==> src/rtl/input_process_spi_if.sv <==
// Bundle of the serial link pins and the parallel consumer side of the SPI receive block.
interface input_process_spi_if #(
  parameter int DEPTH = 16
);
  localparam int LW = $clog2(DEPTH) + 1;

  logic          RX_DATA;
  logic          RX_LOAD;
  logic          TX_STOP;
  logic [15:0]   DATA;
  logic          VALID;
  logic          RD;
  logic [LW-1:0] LEVEL;
  logic          FRAME_ERR;
  logic          OVERFLOW;

  modport slave (
    input  RX_DATA, RX_LOAD, RD,
    output TX_STOP, DATA, VALID, LEVEL, FRAME_ERR, OVERFLOW
  );

  modport master (
    output RX_DATA, RX_LOAD, RD,
    input  TX_STOP, DATA, VALID, LEVEL, FRAME_ERR, OVERFLOW
  );
endinterface

==> src/rtl/input_process_spi.sv <==
// SPI-style link receiver: deserializes start+addr+data frames, filters on address,
// buffers accepted words in a show-ahead FIFO and raises TX_STOP as flow control.
module input_process_spi #(
  parameter logic [2:0] ADDR        = 3'h1,
  parameter int         DEPTH       = 16,
  parameter int         STOP_MARGIN = 4
) (
  input  logic RX_CLK,
  input  logic RST,
  input_process_spi_if.slave bus
);
  localparam int PW = $clog2(DEPTH);
  localparam int LW = PW + 1;
  localparam logic [LW-1:0] FULL_LVL = LW'(DEPTH);
  localparam logic [LW-1:0] STOP_LVL = LW'(DEPTH - STOP_MARGIN);

  typedef enum logic {IDLE = 1'b0, SHIFT = 1'b1} state_t;

  state_t        state_q, state_d;
  logic [4:0]    cnt_q, cnt_d;
  logic [18:0]   sr_q, sr_d;
  logic          frame_err_q, frame_err_d;
  logic          wr_pend_q, wr_pend_d;
  logic [15:0]   wr_data_q, wr_data_d;
  logic [15:0]   mem_q [DEPTH];
  logic [PW-1:0] rd_ptr_q, rd_ptr_d, wr_ptr_q, wr_ptr_d;
  logic [LW-1:0] level_q, level_d;
  logic [15:0]   data_q, data_d;
  logic          valid_q, valid_d;
  logic          tx_stop_q, tx_stop_d;
  logic          overflow_q, overflow_d;
  logic          pop_s, push_ok_s;
  logic [18:0]   frame_s;

  always_ff @(posedge RX_CLK) begin
    if (RST) begin
      state_q <= IDLE;
    end else begin
      state_q <= state_d;
    end
  end

  always_comb begin
    state_d = state_q;
    case (state_q)
      IDLE: begin
        if (bus.RX_LOAD) state_d = IDLE;
        else if (bus.RX_DATA) state_d = SHIFT;
        else state_d = IDLE;
      end
      SHIFT: begin
        if (bus.RX_LOAD || (cnt_q == 5'd18)) state_d = IDLE;
        else state_d = SHIFT;
      end
      default: state_d = IDLE;
    endcase
  end

  // The completed frame includes the bit sampled together with RX_LOAD.
  always_comb begin
    frame_s     = {sr_q[17:0], bus.RX_DATA};
    cnt_d       = cnt_q;
    sr_d        = sr_q;
    frame_err_d = 1'b0;
    wr_pend_d   = 1'b0;
    wr_data_d   = wr_data_q;
    case (state_q)
      IDLE: begin
        cnt_d = 5'd0;
        if (bus.RX_LOAD) frame_err_d = 1'b1;
        else frame_err_d = 1'b0;
      end
      SHIFT: begin
        sr_d  = frame_s;
        cnt_d = cnt_q + 5'd1;
        if (cnt_q == 5'd18) begin
          if (!bus.RX_LOAD) begin
            frame_err_d = 1'b1;
          end else if (frame_s[18:16] == ADDR) begin
            wr_pend_d = 1'b1;
            wr_data_d = frame_s[15:0];
          end else begin
            wr_pend_d = 1'b0;
          end
        end else if (bus.RX_LOAD) begin
          frame_err_d = 1'b1;
        end else begin
          frame_err_d = 1'b0;
        end
      end
      default: begin
        cnt_d = 5'd0;
      end
    endcase
  end

  // A pop frees a slot in the same cycle, so a full FIFO still accepts a word alongside RD.
  always_comb begin
    pop_s      = bus.RD && valid_q;
    push_ok_s  = wr_pend_q && ((level_q != FULL_LVL) || pop_s);
    overflow_d = wr_pend_q && !push_ok_s;
    wr_ptr_d   = push_ok_s ? (wr_ptr_q + PW'(1)) : wr_ptr_q;
    rd_ptr_d   = pop_s ? (rd_ptr_q + PW'(1)) : rd_ptr_q;
    level_d    = level_q + LW'(push_ok_s) - LW'(pop_s);
    valid_d    = (level_d != {LW{1'b0}});
    tx_stop_d  = (level_d >= STOP_LVL);
    if (level_d == {LW{1'b0}}) begin
      data_d = 16'h0000;
    end else if (push_ok_s && (rd_ptr_d == wr_ptr_q)) begin
      data_d = wr_data_q;
    end else begin
      data_d = mem_q[rd_ptr_d];
    end
  end

  always_ff @(posedge RX_CLK) begin
    if (push_ok_s) begin
      mem_q[wr_ptr_q] <= wr_data_q;
    end
  end

  always_ff @(posedge RX_CLK) begin
    if (RST) begin
      cnt_q       <= 5'd0;
      sr_q        <= 19'd0;
      frame_err_q <= 1'b0;
      wr_pend_q   <= 1'b0;
      wr_data_q   <= 16'h0000;
      rd_ptr_q    <= {PW{1'b0}};
      wr_ptr_q    <= {PW{1'b0}};
      level_q     <= {LW{1'b0}};
      data_q      <= 16'h0000;
      valid_q     <= 1'b0;
      tx_stop_q   <= 1'b0;
      overflow_q  <= 1'b0;
    end else begin
      cnt_q       <= cnt_d;
      sr_q        <= sr_d;
      frame_err_q <= frame_err_d;
      wr_pend_q   <= wr_pend_d;
      wr_data_q   <= wr_data_d;
      rd_ptr_q    <= rd_ptr_d;
      wr_ptr_q    <= wr_ptr_d;
      level_q     <= level_d;
      data_q      <= data_d;
      valid_q     <= valid_d;
      tx_stop_q   <= tx_stop_d;
      overflow_q  <= overflow_d;
    end
  end

  assign bus.TX_STOP   = tx_stop_q;
  assign bus.DATA      = data_q;
  assign bus.VALID     = valid_q;
  assign bus.LEVEL     = level_q;
  assign bus.FRAME_ERR = frame_err_q;
  assign bus.OVERFLOW  = overflow_q;
endmodule

==> src/flat_wrapper.sv <==
// flat-port wrapper written by rule: the top's interface ports become plain ports
module input_process_spi_flat 
#(
  parameter logic [2:0] ADDR        = 3'h1,
  parameter int         DEPTH       = 16,
  parameter int         STOP_MARGIN = 4
)
  (RX_CLK, RST, bus_RX_DATA, bus_RX_LOAD, bus_RD, bus_TX_STOP, bus_DATA, bus_VALID, bus_LEVEL, bus_FRAME_ERR, bus_OVERFLOW);
  input_process_spi_if #(.DEPTH(DEPTH)) bus_i ();
  input  logic RX_CLK;
  input  logic RST;
  input wire logic [$bits(bus_i.RX_DATA)-1:0] bus_RX_DATA;
  input wire logic [$bits(bus_i.RX_LOAD)-1:0] bus_RX_LOAD;
  input wire logic [$bits(bus_i.RD)-1:0] bus_RD;
  output wire logic [$bits(bus_i.TX_STOP)-1:0] bus_TX_STOP;
  output wire logic [$bits(bus_i.DATA)-1:0] bus_DATA;
  output wire logic [$bits(bus_i.VALID)-1:0] bus_VALID;
  output wire logic [$bits(bus_i.LEVEL)-1:0] bus_LEVEL;
  output wire logic [$bits(bus_i.FRAME_ERR)-1:0] bus_FRAME_ERR;
  output wire logic [$bits(bus_i.OVERFLOW)-1:0] bus_OVERFLOW;
  assign bus_i.RX_DATA = bus_RX_DATA;
  assign bus_i.RX_LOAD = bus_RX_LOAD;
  assign bus_i.RD = bus_RD;
  assign bus_TX_STOP = bus_i.TX_STOP;
  assign bus_DATA = bus_i.DATA;
  assign bus_VALID = bus_i.VALID;
  assign bus_LEVEL = bus_i.LEVEL;
  assign bus_FRAME_ERR = bus_i.FRAME_ERR;
  assign bus_OVERFLOW = bus_i.OVERFLOW;
  input_process_spi #(.ADDR(ADDR), .DEPTH(DEPTH), .STOP_MARGIN(STOP_MARGIN)) u_core (.RX_CLK(RX_CLK), .RST(RST), .bus(bus_i));
endmodule
==> config.mk <==
export PLATFORM = asap7
export DESIGN_NAME = input_process_spi_flat
export DESIGN_NICKNAME = d
export VERILOG_FILES = /design/src/rtl/input_process_spi_if.sv /design/src/rtl/input_process_spi.sv /design/src/flat_wrapper.sv
export SDC_FILE = /design/constraint.sdc
export NUM_CORES = 1
export LEC_CHECK = 0
export BUFFER_PORTS_ARGS = -buffer_cell BUFx2_ASAP7_75t_R
export CAP_MARGIN = 25
export CORE_ASPECT_RATIO = 1.1
export CORE_MARGIN = 2.5
export CORE_UTILIZATION = 54
export CORNER = BC
export CTS_BUF_LIST = BUFx4_ASAP7_75t_R BUFx8_ASAP7_75t_R
export CTS_CLUSTER_DIAMETER = 50
export DETAILED_ROUTE_END_ITERATION = 10
export PLACE_DENSITY_LB_ADDON = 0.3
export SLEW_MARGIN = 20
export SYNTH_ARGS = -nofsm -noshare
export SYNTH_HDL_FRONTEND = slang
export SYNTH_SLANG_ARGS = --single-unit
==> constraint.sdc <==
# times in ps, capacitances in fF
create_clock -name RX_CLK -period 880 [get_ports RX_CLK]
set_clock_uncertainty 15 [all_clocks]
set_input_delay 88 -clock RX_CLK [delete_from_list [all_inputs] [get_ports RX_CLK]]
set_output_delay 88 -clock RX_CLK [all_outputs]
set_load 2 [all_outputs]
Word-level counts from Yosys, hierarchy flattened
Memory sizes are Yosys's and may differ from the RTL's. A register that Yosys moved wholly into a read port is not among the register bits.
Cells that the tools add are included.

operators by class
  add/sub/neg operators = 5
  div/mod/pow operators = 0
  reduce and logical (&&, ||, !) cells = 11
  mux-type cells = 13
  magnitude comparators = 1
  equal/unequal tests = 3
  shifts and indexed selects = 0
  $mul = 0
  bitwise gates (word level) = 3

operators with widths
  operator                                                                              number
  5-bit case mux with 2 select lines                                                    1
  1-bit two-way mux                                                                     9
  4-bit by 1-bit adder with 4-bit output (second input constant)                        2
  5-bit by 1-bit adder with 5-bit output                                                1
  5-bit by 1-bit adder with 5-bit output (second input constant)                        1
  5-bit == test (second input constant)                                                 1
  5-bit by 4-bit greater-or-equal comparator with 1-bit output (second input constant)  1
  5-bit zero test                                                                       1
  5-bit inequality test (second input constant)                                         1
  5-bit nonzero test                                                                    1
  5-bit by 1-bit subtractor with 5-bit output                                           1
  4-bit two-way mux                                                                     1
  1-bit case mux with 2 select lines                                                    2
  4-bit AND reduction                                                                   1
  4-bit OR reduction                                                                    1
  3-bit by 1-bit == test with 1-bit output (second input constant)                      1
  1-bit logical AND                                                                     3
  1-bit NOT                                                                             3
  1-bit logical OR                                                                      2
  2-bit OR reduction                                                                    1
  1-bit zero test                                                                       1

word-level totals
  register bits = 58
  memories kept = 1
  output and inout port bits = 25
  latch bits = 0
  memory bits (writable) = 256
  bits of input ports = 5
  bits in read-only memories = 0
  logic and storage cells = 49

memory list
  memory        words  width  read ports  clocked after memory_dff  wr ports  RTL line                 source
  u_core.mem_q  16     16     1           1                         1         input_process_spi.sv:25  logic [15:0] mem_q [DEPTH];

Longest topological paths before layout
Gate-level depths: netlist of run 1.

  depth in word-level cells = 7
  depth in mapped cells = 14
  gate-level depth less buffers = 12

Worst setup path before layout of run 1
OpenSTA, ideal clock, no wires.

  path type = in2reg
  start = input port bus_RD
  end = register u_core.data_q[10] (netlist: u_core.bus.DATA[10]), read port of u_core.mem_q
  data required time = 852.0 ps
  path slack = 533.3 ps
  buffers on the path = 2
  stages on the path = 13
  arrival time = 318.7 ps
  setup time = 13.0 ps
  path through = NAND2x1 > XNOR2x2 > OR2x2 > FAx1 > INVx1 > OR3x1 > AO221x1 > AOI21x1 > AND2x2 > AO21x1 > BUFx3 > BUFx3 > AOI221x1

on the way
  cells in the longest elaborated chain, start to end = 7
  elaborated cells on any way between the ends = 8
  classes of those cells = add/sub (2); mux (1); reduce/logical (5)

ends and longest elaborated chain
  element                                      RTL line                  source
  start: declaration                           flat_wrapper.sv:14        input wire logic [$bits(bus_i.RD)-1:0] bus_RD;
  1-bit logical AND (*)                        input_process_spi.sv:99   pop_s = bus.RD && valid_q;
  1-bit logical OR                             input_process_spi.sv:100  push_ok_s = wr_pend_q && ((level_q != FULL_LVL) || pop_s);
  1-bit logical AND                            input_process_spi.sv:100
  5-bit by 1-bit adder with 5-bit output       input_process_spi.sv:104  level_d = level_q + LW'(push_ok_s) - LW'(pop_s);
  5-bit by 1-bit subtractor with 5-bit output  input_process_spi.sv:104
  5-bit zero test                              input_process_spi.sv:107  if (level_d == {LW{1'b0}}) begin
  2-bit OR reduction (no line)                 n/a
  end: declaration                             input_process_spi.sv:28   logic [15:0] data_q, data_d;

Mark *: on every way between the ends. The rest lies on a longest branch, timed or not.
A chain may end at the register's enable or synchronous reset.

Final worst setup path of run 1
  start = register u_core.valid_q (netlist: u_core.bus.VALID)
  end = register u_core.data_q[4] (netlist: u_core.bus.DATA[4]), read port of u_core.mem_q

on the way
  cells in the longest elaborated chain, start to end = 7
  elaborated cells on any way between the ends = 8
  classes of those cells = add/sub (2); mux (1); reduce/logical (5)

ends and longest elaborated chain
  element                                      RTL line                  source
  start: declaration                           input_process_spi.sv:29   logic valid_q, valid_d;
  start signal: assignment                     input_process_spi.sv:146  valid_q <= valid_d;
  1-bit logical AND (*)                        input_process_spi.sv:99
  1-bit logical OR                             input_process_spi.sv:100
  1-bit logical AND                            input_process_spi.sv:100
  5-bit by 1-bit adder with 5-bit output       input_process_spi.sv:104
  5-bit by 1-bit subtractor with 5-bit output  input_process_spi.sv:104
  5-bit zero test                              input_process_spi.sv:107
  2-bit OR reduction (no line)                 n/a

Marks and branches as above.

==> results of run 1 <==
==> registers in the layout, summed over array words and instances, names as in the netlist <==
register,cells
u_core.rd_ptr_q,4
u_core.bus.TX_STOP,1
u_core.wr_ptr_q,4
u_core.bus.VALID,1
u_core.mem_q,256
u_core.bus.LEVEL,5
u_core.bus.DATA,16
u_core.wr_data_q,16
u_core.cnt_q,5
u_core.sr_q,18
u_core.wr_pend_q,1
u_core.bus.OVERFLOW,1
u_core.bus.FRAME_ERR,1
u_core.state_q,1
==> metrics by stage <==
step                 util  hold slack, ps  power, mW  worst slack, ps
floorplan               -            19.3      0.924              533
global placement    0.538            20.0      0.979              349
detailed placement  0.538            20.5      0.980              346
CTS                 0.565            20.8       1.48              406
global route        0.565            21.6       1.52              335
finish              0.565            20.7       1.48              344
==> logic make-up after synthesis <==
kind of cell    after synthesis
flops                       330
compound gates              624
fa+ha+maj                     1
xor+xnor                     21
simple gates                434
buf+inv                     220
==> how the worst max path moves through the flow <==
stage	startpoint	end	slack [ps]	cells after the start
after floorplan	bus_RD	u_core.bus.DATA[10]$_SDFF_PP0_	533	13
after global placement	bus_RD	u_core.bus.DATA[7]$_SDFF_PP0_	349	9
after detailed placement	bus_RD	u_core.bus.DATA[7]$_SDFF_PP0_	346	9
after CTS	u_core.bus.VALID$_SDFF_PP0_	u_core.bus.DATA[14]$_SDFF_PP0_	406	8
after global routing	u_core.bus.VALID$_SDFF_PP0_	u_core.bus.DATA[8]$_SDFF_PP0_	335	8
final	u_core.bus.VALID$_SDFF_PP0_	u_core.bus.DATA[4]$_SDFF_PP0_	344	8
==> final cells by class <==
| type | count | area share |
|---|---|---|
| flip-flops and latches | 330 | 0.405 |
| repair buffers | 35 | 0.0119 |
| inverters | 57 | 0.0107 |
| clock inverters | 7 | 0.00307 |
| clock buffers | 61 | 0.0437 |
| well taps | 158 | 0.0194 |
| multi-input cells | 1080 | 0.506 |
==> worst register-to-register path, stage delays in order, from the launching register on <==
cell      delay, ps
DFFHQNx1         50
INVx3            13
AND3x2           76
NOR2x2          154
BUFx6f           57
OAI21x1         108
AO21x1           21
AOI22x1          11
AOI221x1         15
==> metal layers <==
layer	share of wire	wire [um]	vias up
M1	-	-	5443
M4	0.093	460	89
M5	0.024	118	0
M2	0.40	2010	8208
M7	0	0	-
M6	0	0	0
M3	0.48	2390	797
==> synth_stat cells <==
| cell type | instances | area share |
|---|---|---|
| BUFx4f | 4 | 0.0020 |
| AND3x1 | 28 | 0.011 |
| OAI21x1 | 66 | 0.033 |
| BUFx3 | 24 | 0.0091 |
| BUFx2 | 130 | 0.041 |
| AOI21x1 | 258 | 0.13 |
| INVx3 | 1 | 0.00031 |
| AND4x1 | 1 | 0.00044 |
| AO32x1 | 1 | 0.00050 |
| FAx1 | 1 | 0.00088 |
| AO221x1 | 1 | 0.00063 |
| NOR2x1 | 17 | 0.0064 |
| DFFHQNx1 | 330 | 0.42 |
| XOR2x2 | 7 | 0.0048 |
| NOR2x2 | 3 | 0.0019 |
| INVx1 | 55 | 0.010 |
| AOI22x1 | 15 | 0.0094 |
| AO21x1 | 31 | 0.012 |
| AO33x2 | 1 | 0.00063 |
| XNOR2x1 | 2 | 0.0015 |
| OR5x2 | 1 | 0.00057 |
| AOI211x1 | 99 | 0.075 |
| AND5x1 | 6 | 0.0030 |
| AO21x2 | 1 | 0.00044 |
| AOI221x1 | 15 | 0.013 |
| OR4x1 | 9 | 0.0040 |
| AND2x2 | 273 | 0.10 |
| OR3x1 | 41 | 0.015 |
| OR2x2 | 10 | 0.0038 |
| OA211x2 | 35 | 0.018 |
| BUFx6f | 5 | 0.0031 |
| NAND2x1 | 43 | 0.016 |
| OA21x2 | 101 | 0.044 |
| INVx2 | 1 | 0.00025 |
| XNOR2x2 | 12 | 0.0083 |
| OR5x1 | 2 | 0.0010 |
==> report_power, final <==
part           switching, mW  internal [mW]  total, mW
clock network          0.210          0.305      0.515
registers             0.0134          0.602      0.616
logic                  0.213          0.136      0.349
total                  0.436           1.04       1.48
==> impl_metrics.toml, run 1 <==
[run_status]
status = "finished, final reports clean"

[global_routing]
grt_use_total = 0.0883
grt_max_degree = 82
grt_pass1_wl_um = 7520
m3_usage = 0.175
grt_busiest_layer = "M2"
grt_overflow = 0
grt_pass1_vias = 13200
grt.m2_usage = 0.214
m4_usage = 0.0232

[min_path]
min_from = "u_core.mem_q[13][7]$_DFFE_PP_"
hold_end = "u_core.mem_q[13][7]$_DFFE_PP_"
holdPathStages = 1
hold_path_class = "flip-flop to flip-flop"

[floorplanning]
chipHeight_um = 26.7
die_w_um = 24.7
fp.coreArea_sq_um = 420
die_area_sq_um = 661
ios = 30
rows = 79
initial_core_util = 0.551

[clocking]
cts_tree = "built"
cts_buffer_depth = 3
post_cts.repair.setup_buffers = 0
cts.hold.buffers_added = 0
h-tree-depth = 2
cts_resized = 0
insertion_delay_ps = 65
cts_buffers = 40
root_buffer = "BUFx8"
cts.sinks = 330
cts.clk_slew.worst_paths_ps = 12

[sta]
post-route-period-util = 0.609
slew_viol_final = 0
setup_viol_count_final = 0
setup_tns_ps = 0
rsz0062_at_grt = "no"
finalHoldViolations = 0
timing.fmax_mhz = 1870
period_minus_slack_ps = 536
tightestPinTransition_ps = 262
slew_headroom = 0.182

[setup_path]
rrSetupSlack_ps = 344
worst_setup_path_end_kind = "flip-flop"
cp.required_ps = 914
start_kind = "flip-flop"
timing.rr.start = "u_core.bus.VALID$_SDFF_PP0_"
ff2ff_path_depth = 8
critical_path_class = "flip-flop to flip-flop"
cp_top_family = "simple AND/OR/NAND/NOR gates"
critPathMaxFanout = 81
r2r_end = "u_core.bus.DATA[4]$_SDFF_PP0_"
path_cells = "INVx3 > AND3x2 > NOR2x2 > BUFx6f > OAI21x1 > AO21x1 > AOI22x1 > AOI221x1"
cp_slowest_cell = "NOR2x2"
path_buf_inv = 2
cp.arrival_ps = 570
cpPeakStageDelay_ps = 128

[synthesis]
synth_compound_area_frac = 0.337
ys_ff_latch = 330
synth_comb_area_leader = "compound AO/OA/AOI/OAI gates"
synthSimpleGateAreaFrac = 0.166
synth_nets = 1636
synth-xor-area-share = 0.0147
yosysWarnings = 1
synth-adder-area-share = 0.000881
syn_area_per_cell_sq_um = 0.142
syn_inst = 1630
synth.yosys.seq_area_share = 0.415
synth_area_sq_um = 232
synth_cell_types = 36

[finish]
area_delta_synth_final_pct = 2.49
design_area_sq_um = 237
final_cell_count_no_fill = 1728
layout.nets = 1550
multi_input_comb_area_sq_um = 120
final_common_cell = "DFFHQNx1"
diodes = 0
register_area_sq_um = 96.2
fillers = 2040
final_layout_size_suffix_gt1_frac = 0.350
mostFrequentLayoutCells = "330 x DFFHQNx1, 273 x AND2x2, 258 x AOI21x1"

[route]
num_vias = 14500
vias_per_cell = 8.41
final_antenna_net_count = 0
drc_errors = 0
firstDrtPassIters = 4
wl_per_cell_um = 2.88
initialDrtViolationCount = 341
routed_wl_um = 4970

[place]
io_buffer_count = 29
post-dp-hpwl_um = 3100
dp.cells = 1660
dpl_cell_area_sq_um = 226
gp_congestion = 0.553

[pwr]
vdd_ir_drop_max_mv = 2.32
powerDensity_nw_per_um2 = 6230
static-leakage-power_nw = 166

[run]
max_cap_violations = 0
Note: power is estimated with default switching activity, not from simulation.
==> run 2, diff against run 1 <==
- clock period: 880 -> 465 ps (I/O delays scaled with it)
==> run 2 against run 1 <==
Net effect:
- first-iteration DRC count down 17%
- count of clock-buffer cells in the layout up 2
- global-route usage shrank 0.087 points
- combinational power rose by 89%
- critical endpoint is now u_core.bus.DATA[9]$_SDFF_PP0_
==> impl_metrics.toml, run 2 (synthesized netlist as in run 1, its figures left out) <==
[run_status]
status = "finished, final reports clean"

[clocking]
cts_buffer_depth = 3
insertion_delay_ps = 63
post_cts.repair.setup_buffers = 0
root_buffer = "BUFx8"
cts_resized = 0
cts_tree = "built"
cts.clk_slew.worst_paths_ps = 11
cts_buffers = 39
cts.sinks = 330
h-tree-depth = 2

[finish]
largestRegisters = "u_core.mem_q: 256 flops, u_core.sr_q: 18 flops"
top_register = "u_core.mem_q"
final_cell_count_no_fill = 1737
area_delta_synth_final_pct = 2.59
design_area_sq_um = 238
final_common_cell = "DFFHQNx1"
final_layout_size_suffix_gt1_frac = 0.354
mostFrequentLayoutCells = "330 x DFFHQNx1, 273 x AND2x2, 258 x AOI21x1"
largest_reg_flops = 256
final_core_util = 0.565
layout.nets = 1561
diodes = 0

[route]
initialDrtViolationCount = 282
dr_wl_m3_um = 2410
num_vias = 14400
route.m4.wl_um = 411
vias_per_cell = 8.30
m2_length_um = 1960
firstDrtPassIters = 4
final_antenna_net_count = 0
drc_errors = 0
routed_wl_um = 4870
wl_per_cell_um = 2.80

[setup_path]
critical_path_class = "flip-flop to flip-flop"
critPathMaxFanout = 17
cp_slowest_cell = "AO21x1"
start_kind = "flip-flop"
cp.required_ps = 503
worst_setup_path_end_kind = "flip-flop"
crit_start = "u_core.bus.VALID$_SDFF_PP0_"
path_cells = "INVx3 > NAND2x1 > XNOR2x2 > OR2x2 > FAx1 > INVx1 > OR3x1 > AO221x1 > AOI21x1 > AND2x2 > AO21x1 > AOI221x1"
timing.rr.start = "u_core.bus.VALID$_SDFF_PP0_"
cp.arrival_ps = 407
cpPeakStageDelay_ps = 59

[place]
dp.cells = 1664
dpl_cell_area_sq_um = 227
io_buffer_count = 29
gp_congestion = 0.556
post-dp-hpwl_um = 2960

[global_routing]
grt_pass1_vias = 13100
grt_overflow = 0
grt_max_degree = 129
grt_pass1_wl_um = 7440
grt_use_total = 0.0875

[sta]
slew_viol_final = 0
setup_tns_ps = 0
post-route-period-util = 0.794
tightestPinTransition_ps = 205
timing.fmax_mhz = 2710
slew_headroom = 0.359
whs_ps = 4.41
rsz0062_at_grt = "no"
finalHoldViolations = 0
setup_viol_count_final = 0
period_minus_slack_ps = 369

[floorplanning]
fp.coreArea_sq_um = 420
rows = 79
ios = 30
die_w_um = 24.7
initial_core_util = 0.551
die_area_sq_um = 661
chipHeight_um = 26.7

[pwr]
vdd_ir_drop_max_mv = 6.00
powerDensity_nw_per_um2 = 11500
static-leakage-power_nw = 166

[run]
max_cap_violations = 0

[min_path]
hold_path_class = "primary input to flip-flop"
min_from = "RST"
==> run 2: changes by cell type in the layout (fill, tap and decap cells not counted) <==
cell	before	now
BUFx2	29	37
BUFx24	0	1
BUFx3	3	6
BUFx4	4	15
BUFx8	57	48
CKINVDCx6p67	1	0
INVx2	5	3
INVx3	3	1
==> run 2: final timing paths <==
kind	end	slack, ps	cells after the start
worst min register to register	u_core.mem_q[9][12]$_DFFE_PP_	20	1
worst max register to register	u_core.bus.DATA[9]$_SDFF_PP0_	96	12
worst min-delay path	u_core.bus.LEVEL[2]$_SDFF_PP0_	4	3
worst max-delay path	u_core.bus.DATA[9]$_SDFF_PP0_	96	12
==> run 2: layer usage <==
layer | GRT usage | part of all wire | vias to the layer above
M4 | 0.0164 | 0.084 | 69
M2 | 0.215 | 0.40 | 8149
M5 | 0.0134 | 0.017 | 0
M7 | 0 | 0 | -
M3 | 0.178 | 0.50 | 731
M6 | 0 | 0 | 0
M1 | - | - | 5463
==> run 2: report_power, final <==
| part | internal, mW | total (mW) | switching [mW] |
|---|---|---|---|
| clock | 0.541 | 0.916 | 0.376 |
| combinational | 0.255 | 0.661 | 0.405 |
| sequential | 1.14 | 1.17 | 0.0262 |
| total | 1.94 | 2.74 | 0.807 |
==> run 2: critical path: cells and delay by family, from the launching register on <==
family / cells / cell delay (ps)
AND/OR/NAND/NOR: 4 / 72
AO/OA/AOI/OAI: 4 / 120
XOR/XNOR: 1 / 28
flip-flops: 1 / 51
buffers and inverters: 2 / 28
adder cells (fa/ha/maj): 1 / 30
==> run 2: layout make-up <==
type,instances,area [sq um]
multi-input combinational,1080,120
sequential,330,96.2
clock buffer,63,9.93
clock inverter,2,0.117
tap,158,4.61
timing repair buffer,47,4.10
inverter,57,2.54
fill,2061,183
==> run 2: what timing repair did <==
action,CTS,global route
endpoints found under the setup margin,0,0
hold buffers,8,0
hold endpoints to repair,11,0
==> run 2: through the flow <==
stage / setup slack (ps) / total power [mW]
CTS: 101 / 2.75
detailed placement: 101 / 1.86
global placement: 109 / 1.86
global route: 83.5 / 2.82
floorplan: 143 / 1.75
finish: 95.6 / 2.74
==> run 3, diff against run 2 <==
- clock period: 465 -> 375 ps (I/O delays scaled with it)
==> run 3 against run 2 <==
Net effect:
- via count is 2.1% higher
- final area is 0.68% higher
- flip-flop and latch count unchanged
- maximum frequency grew 11%
- sequential power increased by 24%
- routed wire length rose by 1.2%
- global-route usage about the same
==> impl_metrics.toml, run 3 (synthesized netlist as in run 1, its figures left out) <==
[finish]
final_common_cell = "DFFHQNx1"
fillers = 2079
top_register = "u_core.mem_q"
layout.nets = 1577
final_cell_count_no_fill = 1754
largestRegisters = "u_core.mem_q: 256 flops, u_core.sr_q: 18 flops"
diodes = 0
mostFrequentLayoutCells = "330 x DFFHQNx1, 273 x AND2x2, 258 x AOI21x1"
final_layout_size_suffix_gt1_frac = 0.361
area_delta_synth_final_pct = 3.29
largest_reg_flops = 256

[setup_path]
critPathMaxFanout = 17
path_cells = "INVx3 > NAND2x1 > XNOR2x2 > OR2x2 > FAx1 > INVx1 > OR3x1 > AO221x1 > AOI21x1 > AND2x2 > AO21x1 > BUFx3 > AOI221x1"
rrSetupSlack_ps = 43
cp_slowest_cell = "DFFHQNx1"
start_kind = "flip-flop"
cp.arrival_ps = 373
worst_setup_path_end_kind = "flip-flop"
r2r_end = "u_core.bus.DATA[6]$_SDFF_PP0_"
cpPeakStageDelay_ps = 50
critical_path_class = "flip-flop to flip-flop"
ff2ff_path_depth = 13
timing.rr.start = "u_core.bus.VALID$_SDFF_PP0_"
cp.required_ps = 415

[sta]
slew_headroom = 0.371
period_minus_slack_ps = 332
setup_viol_count_final = 0
finalHoldViolations = 0
slew_viol_final = 0
timing.fmax_mhz = 3010
rsz0062_at_grt = "no"
setup_tns_ps = 0
post-route-period-util = 0.886
tightestPinTransition_ps = 201

[global_routing]
grt_max_degree = 68
grt_pass1_wl_um = 7460
grt_use_total = 0.0878
grt_overflow = 0
grt_pass1_vias = 13100

[place]
dp.cells = 1677
gp_congestion = 0.551
io_buffer_count = 29
post-dp-hpwl_um = 3100

[pwr]
p_clk_frac = 0.341
static-leakage-power_nw = 168
comb_power_share = 0.238
powerDensity_nw_per_um2 = 14400
switching_power_mw = 1.02
vdd_ir_drop_max_mv = 5.99
seqPwrFrac = 0.421
p_sw_frac = 0.297
p_int_mw = 2.42

[min_path]
holdPathStages = 5
hold_path_class = "primary input to flip-flop"
hold_end = "u_core.bus.OVERFLOW$_SDFF_PP0_"
min_from = "RST"

[route]
initialDrtViolationCount = 259
num_vias = 14700
firstDrtPassIters = 4
drc_errors = 0
routed_wl_um = 4920
dr_wl_m3_um = 2340
vias_per_cell = 8.39
final_antenna_net_count = 0
m2_length_um = 2020
route.m4.wl_um = 426
wl_per_cell_um = 2.81

[clocking]
cts.sinks = 330
cts_tree = "built"
cts.hold.buffers_added = 10
post_cts.repair.setup_buffers = 0
h-tree-depth = 2
cts_resized = 0
cts_buffers = 39
cts_buffer_depth = 3
root_buffer = "BUFx8"
insertion_delay_ps = 65
cts.clk_slew.worst_paths_ps = 12

[floorplanning]
fp.coreArea_sq_um = 420
rows = 79
ios = 30
initial_core_util = 0.551
die_area_sq_um = 661
chipHeight_um = 26.7
die_w_um = 24.7

[run_status]
status = "finished, final reports clean"

[run]
max_cap_violations = 0
[run 3: routing by layer]
| metal | global-route usage | part of all wire | vias up |
|---|---|---|---|
| M4 | 0.0237 | 0.087 | 99 |
| M6 | 0 | 0 | 0 |
| M7 | 0 | 0 | - |
| M1 | - | - | 5498 |
| M3 | 0.173 | 0.48 | 788 |
| M5 | 0.0177 | 0.026 | 0 |
| M2 | 0.212 | 0.41 | 8332 |
[run 3: worst max-delay path: cells and delay by family (launching register included)]
family	cells	cell delay (ps)
simple gates	4	72
compound gates	4	62
buf+inv	3	51
flops	1	50
fa+ha+maj	1	31
xor+xnor	1	28
[run 3: cell type report]
| class | instances | area [sq um] | share of cell area |
|---|---|---|---|
| repair buffers | 63 | 5.39 | 0.0225 |
| clock inverters | 3 | 0.219 | 0.000914 |
| clock buffers | 63 | 10.1 | 0.0424 |
| well taps | 158 | 4.61 | 0.0193 |
| inverters | 57 | 2.54 | 0.0106 |
| flip-flops and latches | 330 | 96.2 | 0.402 |
| multi-input cells | 1080 | 120 | 0.502 |
[run 3: power by group through the flow]
stage	sequential (mW)	clock, mW	combinational (mW)
CTS	1.45	1.18	0.820
global route	1.45	1.22	0.858
floorplan	1.48	0	0.685
global placement	1.49	0	0.812
finish	1.45	1.17	0.820
detailed placement	1.49	0	0.814
[run 3: how the worst max path moves through the flow]
stage / start / endpoint / slack, ps
after global routing: u_core.bus.VALID$_SDFF_PP0_ / u_core.bus.DATA[9]$_SDFF_PP0_ / 33
after global placement: u_core.bus.VALID$_SDFF_PP0_ / u_core.bus.DATA[13]$_SDFF_PP0_ / 53
final: u_core.bus.VALID$_SDFF_PP0_ / u_core.bus.DATA[6]$_SDFF_PP0_ / 43
after detailed placement: u_core.bus.VALID$_SDFF_PP0_ / u_core.bus.DATA[9]$_SDFF_PP0_ / 49
after floorplan: u_core.bus.VALID$_SDFF_PP0_ / u_core.bus.DATA[10]$_SDFF_PP0_ / 53
after CTS: u_core.bus.VALID$_SDFF_PP0_ / u_core.bus.DATA[9]$_SDFF_PP0_ / 47
[run 3: through the flow]
stage	utilization	setup WS [ps]	area (sq um)	hold slack (ps)	power (mW)
6_report	0.569	42.6	239	7.08	3.44
5_1_grt	0.569	32.9	239	3.97	3.53
4_1_cts	0.569	47.3	239	0.122	3.45
3_5_place_dp	0.543	49.3	228	20.5	2.31
3_3_place_gp	0.543	52.7	228	20.1	2.30
2_1_floorplan	-	52.6	232	19.3	2.17
